`src/rtl/seg_scan_disp.sv`:
```
// Four-digit multiplexed seven-segment scanner for a 16-bit counter value,
// with a frame-coherent snapshot, leading-zero blanking and a stretched carry indicator.
module seg_scan_disp #(
  parameter int DIV_W     = 17,
  parameter int RC_FRAMES = 4
) (
  input  logic        clk,
  input  logic        rst_n,
  input  logic [15:0] cnt,
  input  logic        Rc,
  input  logic        freeze,
  input  logic        blank_lz,
  output logic [3:0]  an,
  output logic [6:0]  seg,
  output logic        dp
);

  localparam int STR_W = (RC_FRAMES < 1) ? 1 : $clog2(RC_FRAMES + 1);
  localparam logic [STR_W-1:0] STR_LOAD = STR_W'(RC_FRAMES);

  logic [DIV_W-1:0] presc_q, presc_d;
  logic [1:0]       idx_q, idx_d;
  logic [15:0]      shadow_q, shadow_d;
  logic [STR_W-1:0] str_q, str_d;
  logic             upd_q, upd_d;
  logic [3:0]       an_q, an_d;
  logic [6:0]       seg_q, seg_d;
  logic             dp_q, dp_d;

  logic       tick;
  logic       frame_end;
  logic       z3, z2, z1;
  logic [3:0] blank;
  logic [3:0] nib;

  function automatic logic [6:0] hex7(input logic [3:0] v);
    logic [6:0] p;
    case (v)
      4'h0: p = 7'h3F;
      4'h1: p = 7'h06;
      4'h2: p = 7'h5B;
      4'h3: p = 7'h4F;
      4'h4: p = 7'h66;
      4'h5: p = 7'h6D;
      4'h6: p = 7'h7D;
      4'h7: p = 7'h07;
      4'h8: p = 7'h7F;
      4'h9: p = 7'h6F;
      4'hA: p = 7'h77;
      4'hB: p = 7'h7C;
      4'hC: p = 7'h39;
      4'hD: p = 7'h5E;
      4'hE: p = 7'h79;
      default: p = 7'h71;
    endcase
    return p;
  endfunction

  always_comb begin
    tick      = &presc_q;
    frame_end = tick && (idx_q == 2'd3);

    presc_d  = presc_q + DIV_W'(1);
    idx_d    = tick ? idx_q + 2'd1 : idx_q;
    shadow_d = (frame_end && !freeze) ? cnt : shadow_q;
    upd_d    = tick;

    // Rc reload beats the frame-boundary decrement
    str_d = str_q;
    if (Rc) begin
      str_d = STR_LOAD;
    end else if (frame_end && (str_q != '0)) begin
      str_d = str_q - STR_W'(1);
    end

    z3    = blank_lz && (shadow_q[15:12] == 4'h0);
    z2    = z3 && (shadow_q[11:8] == 4'h0);
    z1    = z2 && (shadow_q[7:4] == 4'h0);
    blank = {z3, z2, z1, 1'b0};
    nib   = shadow_q[{idx_q, 2'b00} +: 4];

    an_d  = an_q;
    seg_d = seg_q;
    dp_d  = dp_q;
    if (upd_q) begin
      if (blank[idx_q]) begin
        an_d  = 4'b1111;
        seg_d = 7'h7F;
      end else begin
        an_d  = ~(4'b0001 << idx_q);
        seg_d = ~hex7(nib);
      end
      dp_d = !((idx_q == 2'd0) && (str_q != '0));
    end
  end

  always_ff @(posedge clk or negedge rst_n) begin
    if (!rst_n) begin
      presc_q  <= '0;
      idx_q    <= 2'd0;
      shadow_q <= 16'h0000;
      str_q    <= '0;
      upd_q    <= 1'b0;
      an_q     <= 4'b1111;
      seg_q    <= 7'h7F;
      dp_q     <= 1'b1;
    end else begin
      presc_q  <= presc_d;
      idx_q    <= idx_d;
      shadow_q <= shadow_d;
      str_q    <= str_d;
      upd_q    <= upd_d;
      an_q     <= an_d;
      seg_q    <= seg_d;
      dp_q     <= dp_d;
    end
  end

  assign an  = an_q;
  assign seg = seg_q;
  assign dp  = dp_q;

endmodule
```
`config.mk`:
```
export PLATFORM = asap7
export DESIGN_NAME = seg_scan_disp
export DESIGN_NICKNAME = d
export VERILOG_FILES = /design/src/rtl/seg_scan_disp.sv
export SDC_FILE = /design/constraint.sdc
export NUM_CORES = 1
export LEC_CHECK = 0
export BUFFER_PORTS_ARGS = -buffer_cell BUFx2_ASAP7_75t_R
export CAP_MARGIN = 20
export CELL_PAD_IN_SITES_DETAIL_PLACEMENT = 0
export CELL_PAD_IN_SITES_GLOBAL_PLACEMENT = 1
export CORE_ASPECT_RATIO = 1.4
export CORE_UTILIZATION = 43
export CORNER = TC
export DETAILED_ROUTE_END_ITERATION = 8
export PLACE_DENSITY = 0.76
export SLEW_MARGIN = 20
export SYNTH_ARGS = -nofsm -noshare
export SYNTH_HDL_FRONTEND = slang
export SYNTH_SLANG_ARGS = --single-unit
export TNS_END_PERCENT = 5
```
`constraint.sdc`:
```
# times in ps, capacitances in fF
create_clock -name clk -period 370 [get_ports clk]
set_input_delay 111 -clock clk [delete_from_list [all_inputs] [get_ports clk]]
set_output_delay 111 -clock clk [all_outputs]
set_load 1 [all_outputs]
```
=== Yosys cells after proc, flatten, opt, wreduce, memory -nomap -nowiden ===
Memories as Yosys holds them, arrays and structs flattened.
Index checks and enable logic that the tools add are counted.

* Bits of input ports: 21
* Output and inout bits: 12
* Memories: 1
* Word-level logic and storage cells: 42
* Memory bits (read-only): 112
* Register bits: 51

* $lt $le $gt $ge: 1
* Equal/unequal tests: 1
* Add/subtract/negate cells: 3
* Reduce and logical (&&, ||, !) cells: 16
* Shifts and indexed selects: 2
* Bitwise logic cells: 2
* Muxes and demuxes: 8

{| class="wikitable"
|+ Memories
! name !! words !! width !! rd ports !! clocked after memory_dff !! wr ports !! line !! source
|-
| (no name shown) || 16 || 7 || 1 || 0 || 0 || 38 || <nowiki>case (v)</nowiki>
|}

{| class="wikitable"
|+ Operators with widths
! operator !! count
|-
| 2-to-1 mux 7 bit || 3
|-
| adder 17 x 1 -> 17 bit, second input constant || 1
|-
| AND reduction 17 bit || 1
|-
| variable part select 16 x 5 -> 4 bit || 1
|-
| zero test 4 bit || 3
|-
| logical AND 1 bit || 7
|-
| NOT 7 bit || 1
|-
| 2-to-1 mux 3 bit || 2
|-
| 2-to-1 mux 4 bit || 1
|-
| NOT 4 bit || 1
|-
| << shifter 1 x 2 -> 4 bit, first input constant || 1
|-
| less-than comparator 2 x 3 -> 1 bit, second input constant || 1
|-
| nonzero test 3 bit || 1
|-
| subtractor 3 x 1 -> 3 bit, second input constant || 1
|-
| adder 2 x 1 -> 2 bit, second input constant || 1
|-
| binary-select mux 1 bit (select 2 bit) || 1
|-
| == test 2 bit, second input constant || 1
|-
| zero test 1 bit || 2
|-
| zero test 2 bit || 1
|-
| nonzero test 2 bit || 1
|-
| 2-to-1 mux 1 bit || 1
|}

=== Depth between registers and ports, before layout ===
Gate-level depths: netlist of the first run.

* Depth in word-level cells: 10
* Gate-level depth with buffers: 8
* Mapped depth without buffers: 6

=== Worst setup path before layout of the first run ===
Ideal clock, no wire load.

* Path kind: register to register
* Start: register presc_q[0]
* End: register shadow_q[11]
* Cell stages (with the launch flop): 9
* Data arrival time: 344.9 ps
* Required time: 351.2 ps
* Setup slack: 6.3 ps
* Path buffers: 2
* Period minus slack after synthesis: 363.7 ps
* Library setup time: 18.8 ps
* Cells stage by stage: DFFASRHQNx1 OR5x1 OR5x1 BUFx3 OR2x6 OR3x2 BUFx6f NAND2x1 OA21x2

* Cells in the longest elaborated chain, start to end: 3

{| class="wikitable"
|+ Ends and longest elaborated chain
! what !! line !! source
|-
| from (decl) || 21 || <nowiki>logic [DIV_W-1:0] presc_q, presc_d;</nowiki>
|-
| from (signal assigned) || 108 || <nowiki>presc_q <= presc_d;</nowiki>
|-
| AND reduction 17 bit || 60 || <nowiki>tick = &presc_q;</nowiki>
|-
| logical AND 1 bit || 61 || <nowiki>frame_end = tick && (idx_q == 2'd3);</nowiki>
|-
| logical AND 1 bit || 65 || <nowiki>shadow_d = (frame_end && !freeze) ? cnt : shadow_q;</nowiki>
|-
| to (signal assigned) || 110 || <nowiki>shadow_q <= shadow_d;</nowiki>
|-
| to (decl) || 23 || <nowiki>logic [15:0] shadow_q, shadow_d;</nowiki>
|}

No other way between the ends.
A chain may end at the register's enable or synchronous reset.

=== Worst setup path after layout of the first run ===
* Start: register presc_q[2]
* End: register shadow_q[14]

Same word-level chain as after synthesis.

==> results summary, run 1 <==
The ratio of total power to cell area is 5100 mW/mm². At the pin with the least slew margin, the transition time is 147 ps. Buffers placed on the I/O ports in this run total 32. The die is around 13 µm tall. The share of total power in sequential cells is 50.3%.

The critical path class is flip-flop to flip-flop. The distinct cell type count after synthesis is 30. The clock buffer count from CTS came out at 5. The starting density of the core came out at 43.5%. The setup TNS is 0 ps. Once layout is done, the placed cells without fillers occupy 45.9 µm². Registers take 19.3 µm². The number of setup violations in the final report is 0. The later-pin clock latency in the skew report is 61 ps. The iteration count of the initial detailed-routing pass is 4. The count of fill cells added during filler insertion came out at 493. The count of final hold-check violations is 0. The time the final worst path needs with I/O delays and setup is 360 ps. The width of the die came out at 9.97 µm. The die footprint is approximately 130 µm². The ratio of final minimum period to clock period came out at 97.2%. The cell sitting at the root of the clock tree is a BUFx4_ASAP7_75t_R. The switching power of the nets came out at 77.0 µW. The repair_antennas step left the layout with diodes totalling 0. The site row count came out at between 40 and 50. The run finished with clean final reports. The number of post-CTS setup repair buffers came out at 0. The leakage power total came out at 33.9 nW.

The estimated wirelength of the detail-placed design came out at ~450 µm. STA classifies the critical path startpoint as a flip-flop. The total core area is 87.9 µm². Summing over every cut layer, the via total after detailed routing is 2355. After detailed routing, the number of vias per cell comes to between 5 and 6. The number of sinks driven by the clock tree is 51.

After synthesis, flip-flops and latches occupy about 50% of the total area. Relative to the synthesized area, the layout overhead comes to 20.0%. The synthesized cell area came out at 38.2 µm².

After detailed routing, the average wire length per cell comes to 1.41 µm. The worst path required time came out at between 400 and 500 ps. In this run, post-CTS repair resized a total of 0 instances. The first global-routing pass estimated roughly 1000 µm of wire. The cell area after placement came out at 44.8 µm². The number of register bits inferred by synthesis came out at just over 50. The final-report max-slew violation count came out at 0. Hold repair after CTS inserted 0 buffers. The mean post-synth cell area came out at 0.153 µm². The worst-case headroom to the max-slew limit came out at 54.1%.

The multi-input logic area came out at 16.5 µm². The total number of H-tree levels came out at 2. The share of power burned in the clock network came out at 38.6%. The maximum number of pins on one net before global-route repair is 33. For this block, the initial DRC count from the detailed router was 29.

The share of layout cells above drive strength 1 is 35.5%. The maximum frequency from static timing analysis came out at 2780 MHz. The sum of overflow across all layers after global routing came out at 0. The final wirelength came out at 588 µm. TritonCTS built the clock tree. The internal power of the cells is 157 µW. The total I/O pin count is 33. In the routed design, unresolved DRC markers number 0. The data arrival time of the worst path is 403 ps. The final worst-path setup slack is 10.3 ps. The number of maximum-capacitance violations came out at 0.

The global router's overall resource usage came out at 5.78%. The switching power as a share of total power is 32.9%. The combinational share of power came out at 11.1%.

The sort of element at the end of the critical path is a flip-flop. The final weighted congestion in routability-driven placement is 0.526. Counting every instance in the synthesized netlist gives 250. The CTS clock-pin slew for the worst setup and hold paths came out at 32 ps. The number of buffers between clock root and the deepest sink came out at 2. Along the worst path, the maximum fanout reaches 32. Across the VDD grid, the largest voltage drop is ~2300 µV.

The net total in the final layout is 355. The via count of the first global-routing pass is 2275. The antenna violation net count after detailed routing is 0. The pre-CTS setup slack is 19.7 ps. The tightest min-delay check is of the primary input to flip-flop type.

The final setup skew came out at 5.00 ps. The yosys synthesis warning count came out at 1. Setup repair after global routing left no endpoint under its margin.
==> path summary, 6_finish.rpt <==
path | start | slack, ps | cells after the start | end
max | presc_q[2]$_DFF_PN0_ | 10 | 7 | shadow_q[14]$_DFFE_PN0P_
min reg2reg | an[3]$_DFFE_PN1P_ | 56 | 1 | an[3]$_DFFE_PN1P_
max in group asynchronous | rst_n | 208 | 2 | shadow_q[13]$_DFFE_PN0P_
max reg2reg | presc_q[2]$_DFF_PN0_ | 10 | 7 | shadow_q[14]$_DFFE_PN0P_
min in group asynchronous | rst_n | 70 | 1 | str_q[1]$_DFFE_PN0P_
min | Rc | 55 | 2 | str_q[1]$_DFFE_PN0P_
==> kinds of logic after synthesis <==
kind of cell | Yosys count | synth area share [%]
fa+ha+maj | 1 | 0.343
compound gates | 55 | 16.1
flops | 51 | 50.6
xor+xnor | 14 | 5.87
buf+inv | 41 | 6.06
other cells | 1 | 0.114
simple gates | 87 | 20.9
==> layout by cell type, fill, tap and decap left out <==
master                    Yosys  routed
OR5x1_ASAP7_75t_R             2       2
OA33x2_ASAP7_75t_R            1       1
BUFx4_ASAP7_75t_R             0       5
BUFx2_ASAP7_75t_R             8      32
INVx6_ASAP7_75t_R             0       1
BUFx3_ASAP7_75t_R             2       5
TIEHIx1_ASAP7_75t_R           1      51
NAND2x1_ASAP7_75t_R          31      31
OR3x2_ASAP7_75t_R             1       1
AND5x1_ASAP7_75t_R            3       3
INVx1_ASAP7_75t_R            29      29
XNOR2x2_ASAP7_75t_R           3       3
OR4x1_ASAP7_75t_R             7       7
XOR2x2_ASAP7_75t_R           11      11
AND4x1_ASAP7_75t_R            3       3
OA21x2_ASAP7_75t_R           22      22
AND3x1_ASAP7_75t_R            2       2
NOR2x1_ASAP7_75t_R            8       8
OA22x2_ASAP7_75t_R            3       3
AND2x2_ASAP7_75t_R            8       8
OR2x2_ASAP7_75t_R             9       9
AOI22x1_ASAP7_75t_R           3       3
OR3x1_ASAP7_75t_R            12      12
MAJx2_ASAP7_75t_R             1       1
CKINVDCx6p67_ASAP7_75t_R      0       1
BUFx6f_ASAP7_75t_R            2       2
AO32x1_ASAP7_75t_R            1       1
INVx4_ASAP7_75t_R             0       1
OAI21x1_ASAP7_75t_R           4       4
DFFASRHQNx1_ASAP7_75t_R      51      51
OR2x6_ASAP7_75t_R             1       1
AO21x1_ASAP7_75t_R            5       5
OA211x2_ASAP7_75t_R          12      12
AOI21x1_ASAP7_75t_R           4       4
==> metal layers <==
metal | wire, µm | global-route usage, % | up-vias
M7 | 0 | 0 | -
M6 | 0 | 0 | 0
M5 | 20 | 2.12 | 0
M4 | 36 | 2.25 | 19
M3 | 306 | 12.0 | 61
M2 | 225 | 11.9 | 1322
M1 | - | - | 953
==> cell type report <==
type | count | share of cell area, %
Tie cell | 51 | 4.86
Clock inverter | 3 | 1.21
Tap cell | 82 | 5.21
Sequential cell | 51 | 42.1
Multi-Input combinational cell | 157 | 36.0
Timing Repair Buffer | 39 | 6.67
Clock buffer | 5 | 1.11
Inverter | 29 | 2.76
==> state kept, by name, summed over array words and instances (netlist names) <==
signal / count
presc_q: 17
upd_q: 1
str_q: 3
dp: 1
an: 4
shadow_q: 16
seg: 7
idx_q: 2
==> power by group through the flow <==
stage	combinational, mW	clock (mW)	sequential [mW]
floorplan	0.0180	0	0.121
global placement	0.0258	0	0.122
detailed placement	0.0260	0	0.122
CTS	0.0261	0.0927	0.118
global route	0.0279	0.0974	0.118
finish	0.0260	0.0902	0.118
==> cells in the mapped netlist <==
cell / count / area, µm²
AND2x2_ASAP7_75t_R: 8 / 0.700
NOR2x1_ASAP7_75t_R: 8 / 0.700
XOR2x2_ASAP7_75t_R: 11 / 1.76
BUFx2_ASAP7_75t_R: 8 / 0.583
AND4x1_ASAP7_75t_R: 3 / 0.306
AND5x1_ASAP7_75t_R: 3 / 0.350
TIEHIx1_ASAP7_75t_R: 1 / 0.0437
AO32x1_ASAP7_75t_R: 1 / 0.117
MAJx2_ASAP7_75t_R: 1 / 0.131
AND3x1_ASAP7_75t_R: 2 / 0.175
OR3x1_ASAP7_75t_R: 12 / 1.05
BUFx3_ASAP7_75t_R: 2 / 0.175
OAI21x1_ASAP7_75t_R: 4 / 0.467
NAND2x1_ASAP7_75t_R: 31 / 2.71
OA21x2_ASAP7_75t_R: 22 / 2.25
OR4x1_ASAP7_75t_R: 7 / 0.714
OR3x2_ASAP7_75t_R: 1 / 0.102
OR2x6_ASAP7_75t_R: 1 / 0.175
AO21x1_ASAP7_75t_R: 5 / 0.437
BUFx6f_ASAP7_75t_R: 2 / 0.292
OA22x2_ASAP7_75t_R: 3 / 0.437
XNOR2x2_ASAP7_75t_R: 3 / 0.481
AOI21x1_ASAP7_75t_R: 4 / 0.467
AOI22x1_ASAP7_75t_R: 3 / 0.437
OR5x1_ASAP7_75t_R: 2 / 0.233
INVx1_ASAP7_75t_R: 29 / 1.27
OA211x2_ASAP7_75t_R: 12 / 1.40
OR2x2_ASAP7_75t_R: 9 / 0.787
DFFASRHQNx1_ASAP7_75t_R: 51 / 19.3
OA33x2_ASAP7_75t_R: 1 / 0.146
==> critical path, cell delays in order (launching register included) <==
cell                     delay [ps]
DFFASRHQNx1_ASAP7_75t_R          73
OR5x1_ASAP7_75t_R                63
OR5x1_ASAP7_75t_R                57
OR2x6_ASAP7_75t_R                32
OR3x2_ASAP7_75t_R                36
BUFx6f_ASAP7_75t_R               30
NAND2x1_ASAP7_75t_R              20
OA21x2_ASAP7_75t_R               24
==> metrics by stage <==
| step | instances | hold WS [ps] | power, mW | util (%) |
|---|---|---|---|---|
| 2_1_floorplan | 300 | 55.2 | 0.139 | - |
| 3_5_place_dp | 409 | 57.4 | 0.148 | 51.0 |
| 6_report | 417 | 55.5 | 0.234 | 52.2 |
| 5_1_grt | 417 | 54.1 | 0.243 | 52.2 |
| 3_3_place_gp | 409 | 57.0 | 0.148 | 51.0 |
| 4_1_cts | 417 | 55.2 | 0.237 | 52.2 |
Power figures use the tool's default switching activity.
==> run 2: changes to the inputs <==
--- a/config.mk
+++ b/config.mk
@@ -10,7 +10,7 @@
 export CELL_PAD_IN_SITES_DETAIL_PLACEMENT = 0
 export CELL_PAD_IN_SITES_GLOBAL_PLACEMENT = 1
 export CORE_ASPECT_RATIO = 1.4
-export CORE_UTILIZATION = 43
+export CORE_UTILIZATION = 45
 export CORNER = TC
 export DETAILED_ROUTE_END_ITERATION = 8
 export PLACE_DENSITY = 0.76
==> constraint.sdc (replaced) <==
# times in ps, capacitances in fF
create_clock -name clk -period 400 [get_ports clk]
set_input_delay 120 -clock clk [delete_from_list [all_inputs] [get_ports clk]]
set_output_delay 120 -clock clk [all_outputs]
set_load 1 [all_outputs]
==> results summary, run 2 (synthesis results as in run 1) <==
The run finished with clean final reports. The sum of overflow across all layers after global routing came out at 0. Along the worst path, the maximum fanout reaches 23.

The count of final hold-check violations came out at 0. The count of hold-fix buffers inserted at cts is 0. Dividing the detail-routed wire length by the instance count gives 1.45 µm. The net total in the final layout came out at 355.

The reg-to-reg critical path startpoint is presc_q[2]$_DFF_PN0_. The total I/O pin count is 33. The most prevalent standard cell on the critical path is OR5x1_ASAP7_75t_R. The die footprint came out at approximately 130 µm². The top cell types in the final layout, fill and taps aside, are DFFASRHQNx1_ASAP7_75t_R, TIEHIx1_ASAP7_75t_R, BUFx2_ASAP7_75t_R. Ranked by flip-flop count, first place goes to presc_q. The first TritonRoute pass finished after 4 iterations.

The critical path class is flip-flop to flip-flop. TritonCTS built the clock tree. The final-report max-slew violation count was 0. Once detail routing completed, the nets flagged for antenna violations numbered 0. The ratio of total power to cell area came out at 4600 mW/mm². The root cell of the clock tree is BUFx4_ASAP7_75t_R. The leakage power total is 33.5 nW. The start point of the critical path is presc_q[2]$_DFF_PN0_. The number of antenna diodes is 0. Setup repair after global routing left no endpoint under its margin. The class of the most critical hold timing path is flip-flop to flip-flop. The initialized floorplan defines 40 standard-cell rows. The later-pin clock latency in the skew report is 59 ps. The height of the die came out at 12.9 µm. For the pin with the worst max-slew slack, the measured transition is between 150 and 200 ps.

The final wirelength came out at 602 µm. In this run the number of H-tree levels came out at 2. The final weighted congestion in routability-driven placement came out at 0.521.

For this design, the sink count on the clock tree is 51. The estimated wirelength of the detail-placed design came out at ~460 µm. The starting density of the core came out at 45.8%.

The multi-input logic area came out at 16.5 µm². The CTS clock-pin slew for the worst setup and hold paths came out at 29 ps. In this run the most critical hold path is launched from an[3]$_DFFE_PN1P_.

STA classifies the critical path endpoint as a flip-flop. The number of flip-flops in the largest register is 17. The maximum number of pins on one net before global-route repair is 38. The count of fill cells added during filler insertion is 492. The detailed router finished its first iteration with 37 violations. The time the final worst path needs with I/O delays and setup came out at 379 ps. The post-CTS resize count is 0.

Across the VDD grid, the largest voltage drop is 1830 µV. OpenSTA, run right after detailed placement, puts the worst setup slack at 25.4 ps. The final worst-path setup slack is about 21 ps. Using the TritonRoute via totals, the vias-per-cell ratio works out to slightly below 6. The sequential cell area in the final layout came out at around 19 µm². The data arrival time of the worst path is 434 ps. STA puts the critical path data required time at 455 ps. Clock skew on the completed layout was measured at 4.36 ps. The count of input and output buffers is 32. Headroom to the max-slew limit came out at 43.5%. The detailed-route via count is 2391. The setup TNS came out at 0 ps. The critical path goes through OR5x1 > OR5x1 > OR2x6 > OR3x2 > BUFx3 > OA21x2. Global routing used 6.23% of the available tracks. The die is 9.79 µm wide. The layout overhead on the synthesized area is 18.7%. The number of buffers between clock root and the deepest sink came out at 2. The worst path uses 94.7% of the clock period. The first global-routing pass estimated 1020 µm of wire. The clock buffer count from CTS is 5. The via count of the first global-routing pass is between 2000 and 2500. The total core area came out at 83.4 µm². After detailed routing, the number of remaining DRC violations is 0. The worst setup path is launched from a flip-flop. The number of maximum-capacitance violations came out at 0. The highest cell delay on the worst timing path is 73 ps. The share of layout cells above drive strength 1 came out at 35.5%. The slowest cell on the critical path is DFFASRHQNx1_ASAP7_75t_R. The number of post-CTS setup repair buffers is 0. Based on the critical path, the design can be clocked at up to 2640 MHz. The number of setup violations in the final report came out at 0.
[run 2: cell types whose count changed in the layout (fill, tap and decap cells not counted)]
cell,change
BUFx3_ASAP7_75t_R,+2
BUFx6f_ASAP7_75t_R,-2
INVx3_ASAP7_75t_R,+2
CKINVDCx6p67_ASAP7_75t_R,-1
INVx6_ASAP7_75t_R,-1
[run 2: critical path: cells and delay by family (launching register included)]
| kind | cells | cell delay (ps) |
|---|---|---|
| compound gates | 1 | 28 |
| buf+inv | 1 | 46 |
| flops | 1 | 73 |
| simple gates | 4 | 224 |
[run 2: final cells by class]
type	count	share of cell area, %
clock inverter	3	0.514
tie	51	4.91
tap	80	5.14
timing repair buffer	39	6.49
sequential	51	42.6
inverter	29	2.79
clock buffer	5	1.12
multi-input combinational	157	36.4
[run 2: layer usage]
layer	global-route usage (%)	wire, µm	vias up
M7	0	0	-
M6	0	0	0
M5	2.14	17	0
M4	2.22	37	23
M3	13.7	320	84
M2	12.4	227	1331
M1	-	-	953
[run 2: power by group]
group          switching (mW)  leakage [nW]  internal, mW  total, mW
sequential            0.00254          8.66         0.106      0.109
combinational          0.0135          23.9        0.0104     0.0240
clock                  0.0497         0.853        0.0261     0.0758
total                  0.0658          33.5         0.143      0.209
[run 2: final timing paths]
kind | to | slack [ps] | cells after the start
worst max-delay path | shadow_q[6]$_DFFE_PN0P_ | 21 | 6
worst min-delay path | an[3]$_DFFE_PN1P_ | 56 | 1
worst max register to register | shadow_q[6]$_DFFE_PN0P_ | 21 | 6
worst min register to register | an[3]$_DFFE_PN1P_ | 56 | 1
max in group asynchronous | shadow_q[13]$_DFFE_PN0P_ | 207 | 2
min in group asynchronous | shadow_q[3]$_DFFE_PN0P_ | 89 | 1
[run 2: per-stage QoR]
stage	instances	instance area [µm²]	power, mW	hold WS, ps	utilization [%]
final	415	45.4	0.209	55.9	54.4
after detailed placement	407	44.6	0.136	57.3	53.5
after global placement	407	44.6	0.136	57.0	53.5
after floorplan	300	40.4	0.129	55.2	-
after CTS	415	45.4	0.211	56.1	54.4
after global routing	415	45.4	0.216	57.7	54.4
==> run 3: changes to the inputs <==
--- a/config.mk
+++ b/config.mk
@@ -10,10 +10,10 @@
 export CELL_PAD_IN_SITES_DETAIL_PLACEMENT = 0
 export CELL_PAD_IN_SITES_GLOBAL_PLACEMENT = 1
 export CORE_ASPECT_RATIO = 1.4
-export CORE_UTILIZATION = 45
+export CORE_UTILIZATION = 48
 export CORNER = TC
 export DETAILED_ROUTE_END_ITERATION = 8
-export PLACE_DENSITY = 0.76
+export PLACE_DENSITY = 0.8
 export SLEW_MARGIN = 20
 export SYNTH_ARGS = -nofsm -noshare
 export SYNTH_HDL_FRONTEND = slang
==> results summary, run 3 (synthesis results as in run 1) <==
The run finished with clean final reports. Buffers added to address setup during post-CTS repair amount to 0. The M4 global-route usage came out at 2.50%. The library cells used most frequently in the layout, excluding fill and tap cells, are DFFASRHQNx1_ASAP7_75t_R, TIEHIx1_ASAP7_75t_R, BUFx2_ASAP7_75t_R. TritonCTS built the clock tree. The layout overhead on the synthesized area is 18.5%.

In the final layout, the multi-input gates occupy 16.5 µm². The detailed-route via count came out at 2389. The final worst-path setup slack is 25.3 ps.

The worst setup path is of the flip-flop to flip-flop kind. At the pin with the least slew margin, the transition time is about 110 ps. The pre-CTS setup slack is 37.3 ps. Setup repair after global routing left no endpoint under its margin. The worst setup path is launched from a flip-flop.

The final-layout worst hold slack came out at 54.6 ps. The die is 9.54 µm wide. The site row count came out at 38.

The per-cell routed wire length came out at 1.42 µm. The count of input and output buffers is 32. The via count of the first global-routing pass is between 2000 and 2500. The share of layout cells above drive strength 1 is between 30% and 40%. The clock buffer count from CTS came out at 5. The M2 usage in global routing came out at about 14%. The count of hold-fix buffers inserted at cts came out at 0. In this run the critical register-to-register path is launched from presc_q[2]$_DFF_PN0_. The worst-case IR drop observed on VDD is 1690 µV.

The antenna violation net count after detailed routing is 0. In this run, post-CTS repair resized a total of 0 instances. Along the worst hold path, the cell count comes to 1.

In this run the critical register-to-register path is captured at shadow_q[3]$_DFFE_PN0P_. STA classifies the critical path endpoint as a flip-flop. The height of the die came out at 12.6 µm. The later-pin clock latency in the skew report is 60 ps. Setup violations remaining at the end of the flow were counted as 0. The CTS clock-pin slew for the worst setup and hold paths came out at 47 ps. M2 is the most crowded layer.

The final setup skew came out at 6.79 ps. The root buffer cell chosen for the clock tree is BUFx2_ASAP7_75t_R. Summed over all cells, the static leakage comes to 33.7 nW.

The number of sinks driven by the clock tree is 51. The worst register-to-register path has a depth of 7. The maximum number of pins on one net before global-route repair is 38. The number of maximum-capacitance violations came out at 0. The first-pass GRT wire length is 999 µm.

The time the final worst path needs with I/O delays and setup is 375 ps. The first routing iteration left 66 violations. Timing would allow up to 2670 MHz. The count of final hold-check violations came to 0. The M3 track demand over resource in global routing is 12.8%. The number of antenna diodes is 0. The region available for standard cell placement spans ~77 µm². For hold timing, the worst endpoint is seg[6]$_DFFE_PN1P_. The end-of-flow core utilization is 58.8%. Of the available clock period, the critical path in the final layout requires 93.7%. The number of buffers between clock root and the deepest sink is 2.

The data arrival time of the worst path came out at 419 ps. The final weighted congestion in routability-driven placement came out at 0.513. The total I/O pin count came out at 33. The startpoint identified for the worst hold timing path is seg[6]$_DFFE_PN1P_. The largest driver fanout on the critical path is 26. The worst pin sits at a relative slew slack of 64.3%. The die footprint came out at about 120 µm². Setup total negative slack on the finished layout was measured at 0 ps.

The number of flip-flops in the largest register is 17. After detailed routing, the number of vias per cell comes to 5.80. The net total in the final layout is 356. The sum of overflow across all layers after global routing is 0. Summing all flip-flop and latch instances after layout gives 19.3 µm². More flip-flops sit in one register than any other, and that register is presc_q.

The starting density of the core came out at 49.6%. The number of placed cells counting well taps is 404. The first detailed-routing pass ran for 3 iterations. The min-delay analysis places its worst path in the category flip-flop to flip-flop.

In this run the register-to-register setup slack is 25 ps. For this run, the number of standard cells in the final layout without fillers is roughly 410. Global routing used 6.44% of the available tracks across all layers.

The worst path required time is about 440 ps. The final wirelength is 585 µm. CTS built an H-tree with a depth of 2. The ratio of total power to cell area came out at 4430 mW/mm². For this run, design rule violations remaining after detail routing come to 0.

Counting the fill cells in the layout gives 440. Summed over all nets, the half-perimeter wirelength after detailed placement is 451 µm. The final-report max-slew violation count is 0.
run 3: final cells by class:
cell class	count	area share, %
inverters	29	2.80
clock inverters	2	0.450
multi-input cells	157	36.5
tie cells	51	4.92
clock buffers	6	0.965
well taps	76	4.89
repair buffers	40	6.82
flip-flops and latches	51	42.7
run 3: power breakdown:
part | switching (mW) | internal, mW | leakage, nW
Clock | 0.0499 | 0.0183 | 0.665
Combinational | 0.0135 | 0.0104 | 24.4
Sequential | 0.00253 | 0.106 | 8.66
run 3: layer usage:
layer	vias to the layer above	share of wire, %	wire, µm
M6	0	0	0
M3	89	50	295
M5	0	3.1	18
M7	-	0	0
M2	1324	39	228
M4	21	7.2	42
M1	955	-	-
run 3: stage by stage:
stage	area, µm²	power (mW)
finish	45.3	0.201
global route	45.3	0.208
CTS	45.3	0.203
detailed placement	44.7	0.136
global placement	44.7	0.136
floorplan	40.4	0.129
run 3: worst max path at each step:
stage	to	start	cells past startpoint
global route	shadow_q[1]$_DFFE_PN0P_	presc_q[2]$_DFF_PN0_	7
global placement	shadow_q[14]$_DFFE_PN0P_	presc_q[2]$_DFF_PN0_	7
finish	shadow_q[3]$_DFFE_PN0P_	presc_q[2]$_DFF_PN0_	7
CTS	shadow_q[1]$_DFFE_PN0P_	presc_q[2]$_DFF_PN0_	7
floorplan	shadow_q[11]$_DFFE_PN0P_	presc_q[0]$_DFF_PN0_	8
detailed placement	shadow_q[1]$_DFFE_PN0P_	presc_q[2]$_DFF_PN0_	7
run 3: critical path, stage by stage (launching register included):
cell and delay, ps:
DFFASRHQNx1_ASAP7_75t_R 77, OR5x1_ASAP7_75t_R 63, OR5x1_ASAP7_75t_R 57, OR2x6_ASAP7_75t_R 32, OR3x2_ASAP7_75t_R 48, BUFx6f_ASAP7_75t_R 35, NAND2x1_ASAP7_75t_R 18, OA21x2_ASAP7_75t_R 23
